`src/rtl/disp_conv_sched_pkg.sv`:
```
// Shared types and default constants for the display scale-and-convert path.
package disp_pkg;

    typedef enum logic [1:0] {IDLE, MUL, BCD, DONE} state_t;

    localparam logic [31:0] DEF_SCALE  = 32'd2037552085;
    localparam logic [29:0] DEF_THRESH = 30'd950000000;
    localparam int          DEF_NDIG   = 10;
    localparam int          MUL_CYC    = 31;
    localparam int          BCD_CYC    = 30;

endpackage

```
`src/rtl/disp_conv_sched_if.sv`:
```
// Requester/result bundle of the display scale-and-convert engine.
interface disp_conv_sched_if #(
    parameter int W    = 30,
    parameter int NDIG = 10
);
    logic [1:0]        req;
    logic              ovf0;
    logic [W-1:0]      val0;
    logic              ovf1;
    logic [W-1:0]      val1;
    logic [1:0]        ack;
    logic              busy;
    logic              out_valid;
    logic              out_id;
    logic              out_scaled;
    logic [4*NDIG-1:0] out_bcd;

    modport master (
        output req, ovf0, val0, ovf1, val1,
        input  ack, busy, out_valid, out_id, out_scaled, out_bcd
    );

    modport slave (
        input  req, ovf0, val0, ovf1, val1,
        output ack, busy, out_valid, out_id, out_scaled, out_bcd
    );
endinterface

```
`src/rtl/disp_conv_sched_bin2bcd_seq.sv`:
```
// Iterative double-dabble: loads on start, one add-3/shift step per cycle, done pulse after the last step.
module bin2bcd_seq
    import disp_pkg::*;
#(
    parameter int W    = 30,
    parameter int NDIG = 10
) (
    input  logic              clk,
    input  logic              rst,
    input  logic              start,
    input  logic [W-1:0]      din,
    output logic              done,
    output logic [4*NDIG-1:0] bcd
);
    logic [W-1:0]      bin;
    logic [4:0]        cnt;
    logic              run;
    logic [4*NDIG-1:0] adj;

    always_comb begin
        adj = bcd;
        for (int i = 0; i < NDIG; i++) begin
            if (bcd[4*i +: 4] >= 4'd5) adj[4*i +: 4] = bcd[4*i +: 4] + 4'd3;
        end
    end

    always_ff @(posedge clk or negedge rst) begin
        if (!rst) begin
            bin  <= '0;
            bcd  <= '0;
            cnt  <= '0;
            run  <= 1'b0;
            done <= 1'b0;
        end else if (start) begin
            bin  <= din;
            bcd  <= '0;
            cnt  <= 5'(BCD_CYC);
            run  <= 1'b1;
            done <= 1'b0;
        end else if (run) begin
            {bcd, bin} <= {adj, bin} << 1;
            cnt        <= cnt - 5'd1;
            if (cnt == 5'd1) begin
                run  <= 1'b0;
                done <= 1'b1;
            end
        end else begin
            done <= 1'b0;
        end
    end
endmodule

```
`src/rtl/disp_conv_sched.sv`:
```
// Round-robin shared engine: optional fixed-point scaling by shift-add, then BCD conversion.
//   state | meaning
//   IDLE  | waiting for a request; accepts and acks the winner
//   MUL   | 31-cycle shift-add multiply of {ovf,val} by SCALE
//   BCD   | double-dabble running in bin2bcd_seq
//   DONE  | result strobe cycle, back to IDLE next
module disp_conv_sched
    import disp_pkg::*;
#(
    parameter int          W      = 30,
    parameter logic [31:0] SCALE  = DEF_SCALE,
    parameter logic [W-1:0] THRESH = DEF_THRESH,
    parameter int          NDIG   = DEF_NDIG
) (
    input  logic              clk,
    input  logic              rst,
    disp_conv_sched_if.slave  bus
);
    localparam int PW = W + 33;

    state_t            state;
    logic              prio;
    logic              job_id;
    logic              job_scaled;
    logic [W:0]        opnd;
    logic [PW-1:0]     acc;
    logic [PW-1:0]     mcand;
    logic [PW-1:0]     acc_nxt;
    logic [4:0]        mul_cnt;
    logic              win;
    logic              ovf_w;
    logic [W-1:0]      val_w;
    logic              scale_w;
    logic              bcd_start;
    logic [W-1:0]      bcd_din;
    logic              bcd_done;
    logic [4*NDIG-1:0] bcd_res;

    // prio=1 means requester 1 wins a tie (it was not granted last)
    always_comb begin
        win       = bus.req[1] & (~bus.req[0] | prio);
        ovf_w     = win ? bus.ovf1 : bus.ovf0;
        val_w     = win ? bus.val1 : bus.val0;
        scale_w   = ovf_w | (val_w >= THRESH);
        acc_nxt   = acc + (opnd[0] ? mcand : '0);
        bcd_start = ((state == IDLE) && (|bus.req) && !scale_w) ||
                    ((state == MUL) && (mul_cnt == 5'd1));
        bcd_din   = (state == MUL) ? acc_nxt[32 +: W] : val_w;
    end

    always_ff @(posedge clk or negedge rst) begin
        if (!rst) begin
            state          <= IDLE;
            prio           <= 1'b0;
            job_id         <= 1'b0;
            job_scaled     <= 1'b0;
            opnd           <= '0;
            acc            <= '0;
            mcand          <= '0;
            mul_cnt        <= '0;
            bus.ack        <= '0;
            bus.busy       <= 1'b0;
            bus.out_valid  <= 1'b0;
            bus.out_id     <= 1'b0;
            bus.out_scaled <= 1'b0;
            bus.out_bcd    <= '0;
        end else begin
            bus.ack       <= '0;
            bus.out_valid <= 1'b0;
            case (state)
                IDLE: begin
                    if (|bus.req) begin
                        bus.ack[win] <= 1'b1;
                        bus.busy     <= 1'b1;
                        prio         <= ~win;
                        job_id       <= win;
                        job_scaled   <= scale_w;
                        opnd         <= {ovf_w, val_w};
                        acc          <= '0;
                        mcand        <= PW'(SCALE);
                        mul_cnt      <= 5'(MUL_CYC);
                        state        <= scale_w ? MUL : BCD;
                    end
                end
                MUL: begin
                    acc     <= acc_nxt;
                    mcand   <= mcand << 1;
                    opnd    <= opnd >> 1;
                    mul_cnt <= mul_cnt - 5'd1;
                    if (mul_cnt == 5'd1) state <= BCD;
                end
                BCD: begin
                    if (bcd_done) begin
                        state          <= DONE;
                        bus.out_valid  <= 1'b1;
                        bus.out_bcd    <= bcd_res;
                        bus.out_id     <= job_id;
                        bus.out_scaled <= job_scaled;
                    end
                end
                DONE: begin
                    state    <= IDLE;
                    bus.busy <= 1'b0;
                end
                default: state <= IDLE;
            endcase
        end
    end

    bin2bcd_seq #(.W(W), .NDIG(NDIG)) u_bcd (
        .clk   (clk),
        .rst   (rst),
        .start (bcd_start),
        .din   (bcd_din),
        .done  (bcd_done),
        .bcd   (bcd_res)
    );
endmodule

```
`src/flat_wrapper.sv`:
```
// flat-port wrapper written by rule: the top's interface ports become plain ports
module disp_conv_sched_flat import disp_pkg::*;
#(
    parameter int          W      = 30,
    parameter logic [31:0] SCALE  = DEF_SCALE,
    parameter logic [W-1:0] THRESH = DEF_THRESH,
    parameter int          NDIG   = DEF_NDIG
)
  (clk, rst, bus_req, bus_ovf0, bus_val0, bus_ovf1, bus_val1, bus_ack, bus_busy, bus_out_valid, bus_out_id, bus_out_scaled, bus_out_bcd);
  disp_conv_sched_if #(.W(W), .NDIG(NDIG)) bus_i ();
  input  logic clk;
  input  logic rst;
  input wire logic [$bits(bus_i.req)-1:0] bus_req;
  input wire logic [$bits(bus_i.ovf0)-1:0] bus_ovf0;
  input wire logic [$bits(bus_i.val0)-1:0] bus_val0;
  input wire logic [$bits(bus_i.ovf1)-1:0] bus_ovf1;
  input wire logic [$bits(bus_i.val1)-1:0] bus_val1;
  output wire logic [$bits(bus_i.ack)-1:0] bus_ack;
  output wire logic [$bits(bus_i.busy)-1:0] bus_busy;
  output wire logic [$bits(bus_i.out_valid)-1:0] bus_out_valid;
  output wire logic [$bits(bus_i.out_id)-1:0] bus_out_id;
  output wire logic [$bits(bus_i.out_scaled)-1:0] bus_out_scaled;
  output wire logic [$bits(bus_i.out_bcd)-1:0] bus_out_bcd;
  assign bus_i.req = bus_req;
  assign bus_i.ovf0 = bus_ovf0;
  assign bus_i.val0 = bus_val0;
  assign bus_i.ovf1 = bus_ovf1;
  assign bus_i.val1 = bus_val1;
  assign bus_ack = bus_i.ack;
  assign bus_busy = bus_i.busy;
  assign bus_out_valid = bus_i.out_valid;
  assign bus_out_id = bus_i.out_id;
  assign bus_out_scaled = bus_i.out_scaled;
  assign bus_out_bcd = bus_i.out_bcd;
  disp_conv_sched #(.W(W), .SCALE(SCALE), .THRESH(THRESH), .NDIG(NDIG)) u_core (.clk(clk), .rst(rst), .bus(bus_i));
endmodule
```
`config.mk`:
```
export PLATFORM = ihp-sg13g2
export DESIGN_NAME = disp_conv_sched_flat
export DESIGN_NICKNAME = d
export VERILOG_FILES = /design/src/rtl/disp_conv_sched_pkg.sv /design/src/rtl/disp_conv_sched_if.sv /design/src/rtl/disp_conv_sched_bin2bcd_seq.sv /design/src/rtl/disp_conv_sched.sv /design/src/flat_wrapper.sv
export SDC_FILE = /design/constraint.sdc
export NUM_CORES = 1
export LEC_CHECK = 0
export ABC_AREA = 0
export BUFFER_PORTS_ARGS = -buffer_cell sg13g2_buf_2
export CAP_MARGIN = 15
export CORE_UTILIZATION = 60
export CTS_CLUSTER_SIZE = 8
export DETAILED_ROUTE_END_ITERATION = 6
export GPL_TIMING_DRIVEN = 0
export PLACE_DENSITY = 0.8
export SLEW_MARGIN = 20
export SYNTH_ARGS = -nofsm -noshare
export SYNTH_HDL_FRONTEND = slang
export SYNTH_SLANG_ARGS = --single-unit
```
`constraint.sdc`:
```
create_clock -name clk -period 3 [get_ports clk]
set_input_delay 0 -clock clk [delete_from_list [all_inputs] [get_ports clk]]
set_output_delay 0 -clock clk [all_outputs]
set_load 0.05 [all_outputs]
```
==> impl_metrics.tcl, run 1 <==
set metrics [dict create \
    ys_seq_area_share_pct 38.5 \
    path_buf_inv 12 \
    cts_buffers 45 \
    final_cells 3131 \
    cp-endpoint "u_core.u_bcd.bin[25]$_DFFE_PN0P_" \
    post-synth-top-area-fraction_pct 38.5 \
    rows 65 \
    layout_commonest_cell "buf_1" \
    diodes 0 \
    seq_power_share_pct 41.5 \
    crit_path_end_kind "flip-flop" \
    gr-total-overflow 0 \
    pre_cts_slack_ns -2.69 \
    gp_congestion 0.514 \
    clk_pin_slew_ns 0.03 \
    timing.final.crit_share_pct 97.4 \
    ir_drop_mv 12.6 \
    n_tap_cell 0 \
    worst_path_max_delay_cell "xnor2_1" \
    grt_usage_pct 15.6 \
    fin_nets 3195 \
    antenna_left 0 \
    vias_per_cell 7.16 \
    ctsHtreeMaxLevel 3 \
    ys_types 34 \
    num_vias 22400 \
    pwr-share-comb_pct 39.4 \
    drt_iter0_drc 2085 \
    slowest_delay_ns 0.25 \
    crit_path_start "u_core.opnd[0]$_DFFE_PN0P_" \
    synth.area.top_cells "dfrbpq_1, o21ai_1, a22oi_1" \
    grt_max_degree 9 \
    fp.coreArea_um2 60600 \
    ys_warn_count 1 \
    slew_headroom_pct 83.5 \
    hold_path_class "in -> reg" \
    rr_endpoint "u_core.u_bcd.bin[25]$_DFFE_PN0P_" \
    yosys_most_used_dff "dfrbpq_1" \
    power_density_nw_per_um2 412 \
    power_frac_clock_pct 19.1 \
    sw_frac_of_total_pct 33.1 \
    worst_pin_slew_ns 0.412 \
    start_util_pct 60.5 \
    fanout_violations 0 \
    dieWidth_um 282 \
    path_depth 24 \
    finalSetupViolCount 0 \
    power_switching_uw 5810 \
    crit_family "buffers and inverters" \
    io_pins 112 \
    crit_chain "buf_8, buf_16, buf_8, buf_8, buf_16, buf_8, buf_16, buf_8, buf_8, buf_8, buf_16, o21ai_1, nand2b_1, o21ai_1, nand2_2, nor4_2, and2_1, a221oi_1, nand3b_1, buf_4, o21ai_1, xnor2_1, xnor2_1, a221oi_1" \
    routedWlPerCell_um 31.4 \
    cts_tree "built" \
    final_cell_mix "buf_1, o21ai_1, dfrbpq_1" \
    final_max_slew_viol_count 0 \
    drive_gt1_share_pct 9.65 \
    final_hold_viol_count 0 \
    grt_pass1_vias 20300 \
    fin_util_pct 70.4 \
    worst-endpoint-required_ns 3.16 \
    syn-num-nets 2738 \
    timing.fmax_ghz 0.342 \
    area_delta_synth_final_pct 16.4 \
    ff2ff_path_depth 24 \
    setup_ws_ns 0.0773 \
    clock-sinks 288 \
    min_period_ns 2.92 \
    synth_seq_cells 288 \
    avgSynthCellArea_um2 13.7 \
    antenna_found_initial 0 \
    synth_largest_area_cell "dfrbpq_1" \
    finalWirelength_mm 98.2 \
    critPathLaunchType "flip-flop" \
    clk_latency_ns 0.32 \
    portBuffers 111 \
    cts.path.max_buffers 3 \
    grt_pass1_wl_mm 147 \
    place_inst 3045 \
    die_h_um 282 \
    arrival_ns 3.09 \
    total_leakage_power_uw 1.40 \
    r2r_setup_slack_ns 0.08 \
    dp_hpwl_mm 75.9 \
    p_int_uw 11800 \
    total_power_uw 17600 \
    crit_type "reg -> reg" \
    cts_root_buf "buf_8" \
    dr.pass1.iters 5 \
    syn-cell-area_um2 36700 \
    dieArea_um2 79700 \
    drv_cap 0 \
    drt_drc_violations_left 0 \
    cp_max_fo 8 \
    skew_ns 0.0141 \
    cp_common_cell "buf_8" \
    outcome "finished, final reports clean" \
    synth_cells 2672 \
    rr_startpoint "u_core.opnd[0]$_DFFE_PN0P_" \
]
-- per-layer routing --
metal / vias up / global-route usage, % / wire length (µm)
Metal5: - / 0 / 240
Metal4: 25 / 3.31 / 13300
Metal3: 1693 / 22.5 / 40100
Metal2: 10400 / 38.4 / 44700
Metal1: 10300 / - / -
-- how the worst min path moves through the flow --
stage                                         startpoint                     endpoint  slack (ns)  cells after the start
after floorplan                                      rst    u_core.acc[0]$_DFFE_PN0P_         0.1                      0
after global placement           u_core.prio$_DFFE_PN0P_      u_core.prio$_DFFE_PN0P_        0.28                      2
after CTS                                       bus_ovf1  u_core.opnd[30]$_DFFE_PN0P_       0.004                      4
after detailed placement  u_core.bus.out_valid$_DFF_PN0_                bus_out_valid        0.28                      1
final                                           bus_ovf1  u_core.opnd[30]$_DFFE_PN0P_        0.03                      4
after global routing                            bus_ovf1  u_core.opnd[30]$_DFFE_PN0P_       0.009                      4
-- cell usage after synthesis, drive strengths merged, types with 21 or more instances --
library cell and number:
nor2 151, nor2b 86, nor3 52, xor2 66, a21oi 176, nand4 21
buf 353, or2 28, nand3 110, nand2 224, o21ai 340, a21o 62
inv 150, a221oi 41, a22oi 206, mux2 77, and2 86, dfrbpq 288
nand2b 35, xnor2 64
-- area by class of cell --
cell class	count	area, µm²
flip-flops and latches	288	14100
fillers	2878	17900
inverters	150	822
repair buffers	411	3700
multi-input cells	1881	18900
plain buffers	352	3110
clock buffers	49	2030
-- sequential cells by signal, summed over array words and instances, names as in the netlist, 2 cells and up --
name,cells
u_core.u_bcd.bin,30
u_core.u_bcd.cnt,5
u_core.u_bcd.bcd,40
u_core.bus.ack,2
u_core.acc,62
u_core.bus.out_bcd,40
u_core.state,2
u_core.opnd,31
u_core.mul_cnt,5
u_core.mcand,62
-- tightest hold or removal path: cells and delay by family --
| kind | cells | cell delay [ns] |
|---|---|---|
| AO/OA/AOI/OAI | 1 | 0.08 |
| buffers and inverters | 2 | 0.09 |
| multiplexers | 1 | 0.11 |
-- power by group through the flow --
stage / registers [µW] / clock network [µW] / logic (µW)
2_1_floorplan: 7530 / 0 / 3930
3_3_place_gp: 7340 / 0 / 5600
3_5_place_dp: 7330 / 0 / 6260
4_1_cts: 7290 / 3330 / 6600
5_1_grt: 7370 / 3470 / 7430
6_report: 7300 / 3350 / 6920
-- metrics by stage --
stage	instance area, µm²	setup TNS [ns]	hold WS (ns)
after floorplan	36700	0	0.0970
final	42700	0	0.0345
after detailed placement	39600	-181.92	0.281
after global placement	37700	-174.86	0.279
after global routing	42700	-0.0730	0.00933
after CTS	42200	0	0.00428
-- repair_timing --
item / in CTS / in global routing
setup endpoints to repair: 99 / 83
setup buffers: 18 / 19
hold buffers: 2 / 0
hold endpoints to repair: 1 / 0
gates cloned: 0 / 0
resized for setup: 88 / 38
pin swaps: 17 / 33
-- cells by family after synthesis --
group	count (synthesis)	share of synthesized area [%]
simple gates	849	19.8
compound gates	825	22.6
buf+inv	503	10.1
flops	288	38.5
xor+xnor	130	5.14
mux	77	3.81
No activity file was read; power rests on OpenSTA's default activity.
==> inputs of run 2 (changes only) <==
--- a/config.mk
+++ b/config.mk
@@ -13,6 +13,7 @@
 export DETAILED_ROUTE_END_ITERATION = 6
 export GPL_TIMING_DRIVEN = 0
 export PLACE_DENSITY = 0.8
+export SETUP_SLACK_MARGIN = 0.1
 export SLEW_MARGIN = 20
 export SYNTH_ARGS = -nofsm -noshare
 export SYNTH_HDL_FRONTEND = slang
==> run 2 against run 1 <==
Sequential power is essentially flat. Global-route usage grew 0.050 points. Worst setup slack improved by 0.085 ns. Maximum frequency increased by 3.0%. Clock-buffer cell count did not move. Cell count rose by 0.77%. Highest routed layer unchanged. Critical path depth rose by 2. Die area did not move. Final area increased by 1.3%.
==> impl_metrics.tcl, run 2 (same netlist as run 1, synthesis figures left out) <==
set metrics [dict create \
    ff2ff_path_depth 26 \
    dieArea_um2 79700 \
    grt_use_metal2_pct 38.4 \
    grt_usage_pct 15.6 \
    antenna_left 0 \
    arrival_ns 3.02 \
    multi_input_area_um2 18900 \
    outcome "finished, final reports clean" \
    io_pins 112 \
    cts_tree "built" \
    worst_path_max_delay_cell "xor2_1" \
    metal4_usage_pct 3.45 \
    skew_ns 0.0146 \
    pre_cts_slack_ns -2.69 \
    final_cells 3155 \
    n_fill_cell 2796 \
    whs_endpoint "u_core.opnd[30]$_DFFE_PN0P_" \
    cp_max_fo 8 \
    grt_pass1_vias 20400 \
    layout_commonest_cell "buf_1" \
    diodes 0 \
    slowest_delay_ns 0.20 \
    worst_pin_slew_ns 0.408 \
    wl_metal4_mm 12.8 \
    drt_drc_violations_left 0 \
    gp_congestion 0.514 \
    final_max_slew_viol_count 0 \
    rr_endpoint "u_core.u_bcd.bin[19]$_DFFE_PN0P_" \
    total_leakage_power_uw 1.39 \
    drt_iter0_drc 1945 \
    ctsHtreeMaxLevel 3 \
    place_inst 3045 \
    grt_pass1_wl_mm 148 \
    num_vias 22400 \
    hold_path_class "in -> reg" \
    finalSetupViolCount 0 \
    whs_path_depth 4 \
    area_delta_synth_final_pct 17.9 \
    fin_util_pct 71.4 \
    cts_root_buf "buf_8" \
    r2r_setup_slack_ns 0.16 \
    cts_buffers 45 \
    rr_startpoint "u_core.opnd[0]$_DFFE_PN0P_" \
    cts.path.max_buffers 3 \
    wl_metal2_mm 45.5 \
    seq_area_um2 14100 \
    dieWidth_um 282 \
    drv_cap 0 \
    fanout_violations 0 \
    routedWlPerCell_um 31.3 \
    portBuffers 111 \
    grt_max_degree 9 \
    final_hold_viol_count 0 \
    vias_per_cell 7.11 \
    grt-busiest-layer "Metal2" \
    dr_wl_metal3_mm 40.2 \
    largestRegisters "u_core.acc (62), u_core.mcand (62)" \
    setup_ws_ns 0.163 \
    clk_pin_slew_ns 0.03 \
    rows 65 \
    clk_latency_ns 0.32 \
    clock-sinks 288 \
    min_period_ns 2.84 \
    crit_type "reg -> reg" \
    start_util_pct 60.5 \
    final_cell_mix "buf_1, o21ai_1, dfrbpq_1" \
    slew_headroom_pct 83.7 \
    hold_start "bus_ovf1" \
    path_buf_inv 17 \
    die_h_um 282 \
    cp_common_cell "buf_16" \
    drive_gt1_share_pct 10.1 \
    critPathLaunchType "flip-flop" \
    antenna_found_initial 0 \
    crit_family "buffers and inverters" \
    fp.coreArea_um2 60600 \
    dp_hpwl_mm 75.9 \
    power_density_nw_per_um2 412 \
    n_tap_cell 0 \
    timing.final.crit_share_pct 94.6 \
    use_metal3_pct 22.6 \
    rsz0062_at_grt "true" \
    dr.pass1.iters 5 \
    fin_nets 3219 \
    ir_drop_mv 12.6 \
    worst_hold_slack_ns 0.0327 \
    timing.fmax_ghz 0.352 \
    crit_path_end_kind "flip-flop" \
    gr-total-overflow 0 \
    finalWirelength_mm 98.8 \
    worst-endpoint-required_ns 3.18 \
]
[run 2: worst max path at each step]
stage / to / from / cells past startpoint
6_report: u_core.u_bcd.bin[19]$_DFFE_PN0P_ / u_core.opnd[0]$_DFFE_PN0P_ / 26
3_5_place_dp: u_core.acc[5]$_DFFE_PN0P_ / u_core.opnd[0]$_DFFE_PN0P_ / 28
4_1_cts: u_core.u_bcd.bin[26]$_DFFE_PN0P_ / u_core.opnd[0]$_DFFE_PN0P_ / 24
3_3_place_gp: u_core.acc[32]$_DFFE_PN0P_ / rst / 1
2_1_floorplan: u_core.u_bcd.bin[9]$_DFFE_PN0P_ / u_core.opnd[0]$_DFFE_PN0P_ / 18
5_1_grt: u_core.u_bcd.bin[24]$_DFFE_PN0P_ / u_core.opnd[0]$_DFFE_PN0P_ / 23
[run 2: repair_timing]
action / in CTS / in global routing
setup endpoints to repair: 116 / 89
hold buffers: 2 / 0
resized for setup: 103 / 55
endpoints found under the hold margin: 1 / 0
pin swaps: 24 / 45
setup buffers: 23 / 36
[run 2: worst min-delay path, cell delays in order]
cell	delay, ns
buf_2	0.05
mux2_1	0.12
a22oi_1	0.08
inv_1	0.03
[run 2: power breakdown]
part / internal, µW / switching (µW)
clock: 2150 / 1200
combinational: 2870 / 4310
sequential: 6940 / 368
[run 2: stage by stage]
stage | power [µW] | setup TNS, ns | area (µm²)
2_1_floorplan | 11500 | 0 | 36700
3_3_place_gp | 12900 | -174.86 | 37700
3_5_place_dp | 13600 | -181.92 | 39600
4_1_cts | 17300 | 0 | 42400
5_1_grt | 18500 | 0 | 43300
6_report | 17800 | 0 | 43300
[run 2: cell type report]
class | instances | area share (%)
multi-input combinational | 1881 | 43.8
timing repair buffer | 434 | 9.35
buffer | 353 | 7.65
clock buffer | 49 | 4.69
sequential | 288 | 32.6
inverter | 150 | 1.90
[run 2: metal layers]
layer,part of all wire [%],up-vias
Metal1,-,10300
Metal2,46,10400
Metal3,41,1619
Metal4,13,42
Metal5,0.32,-
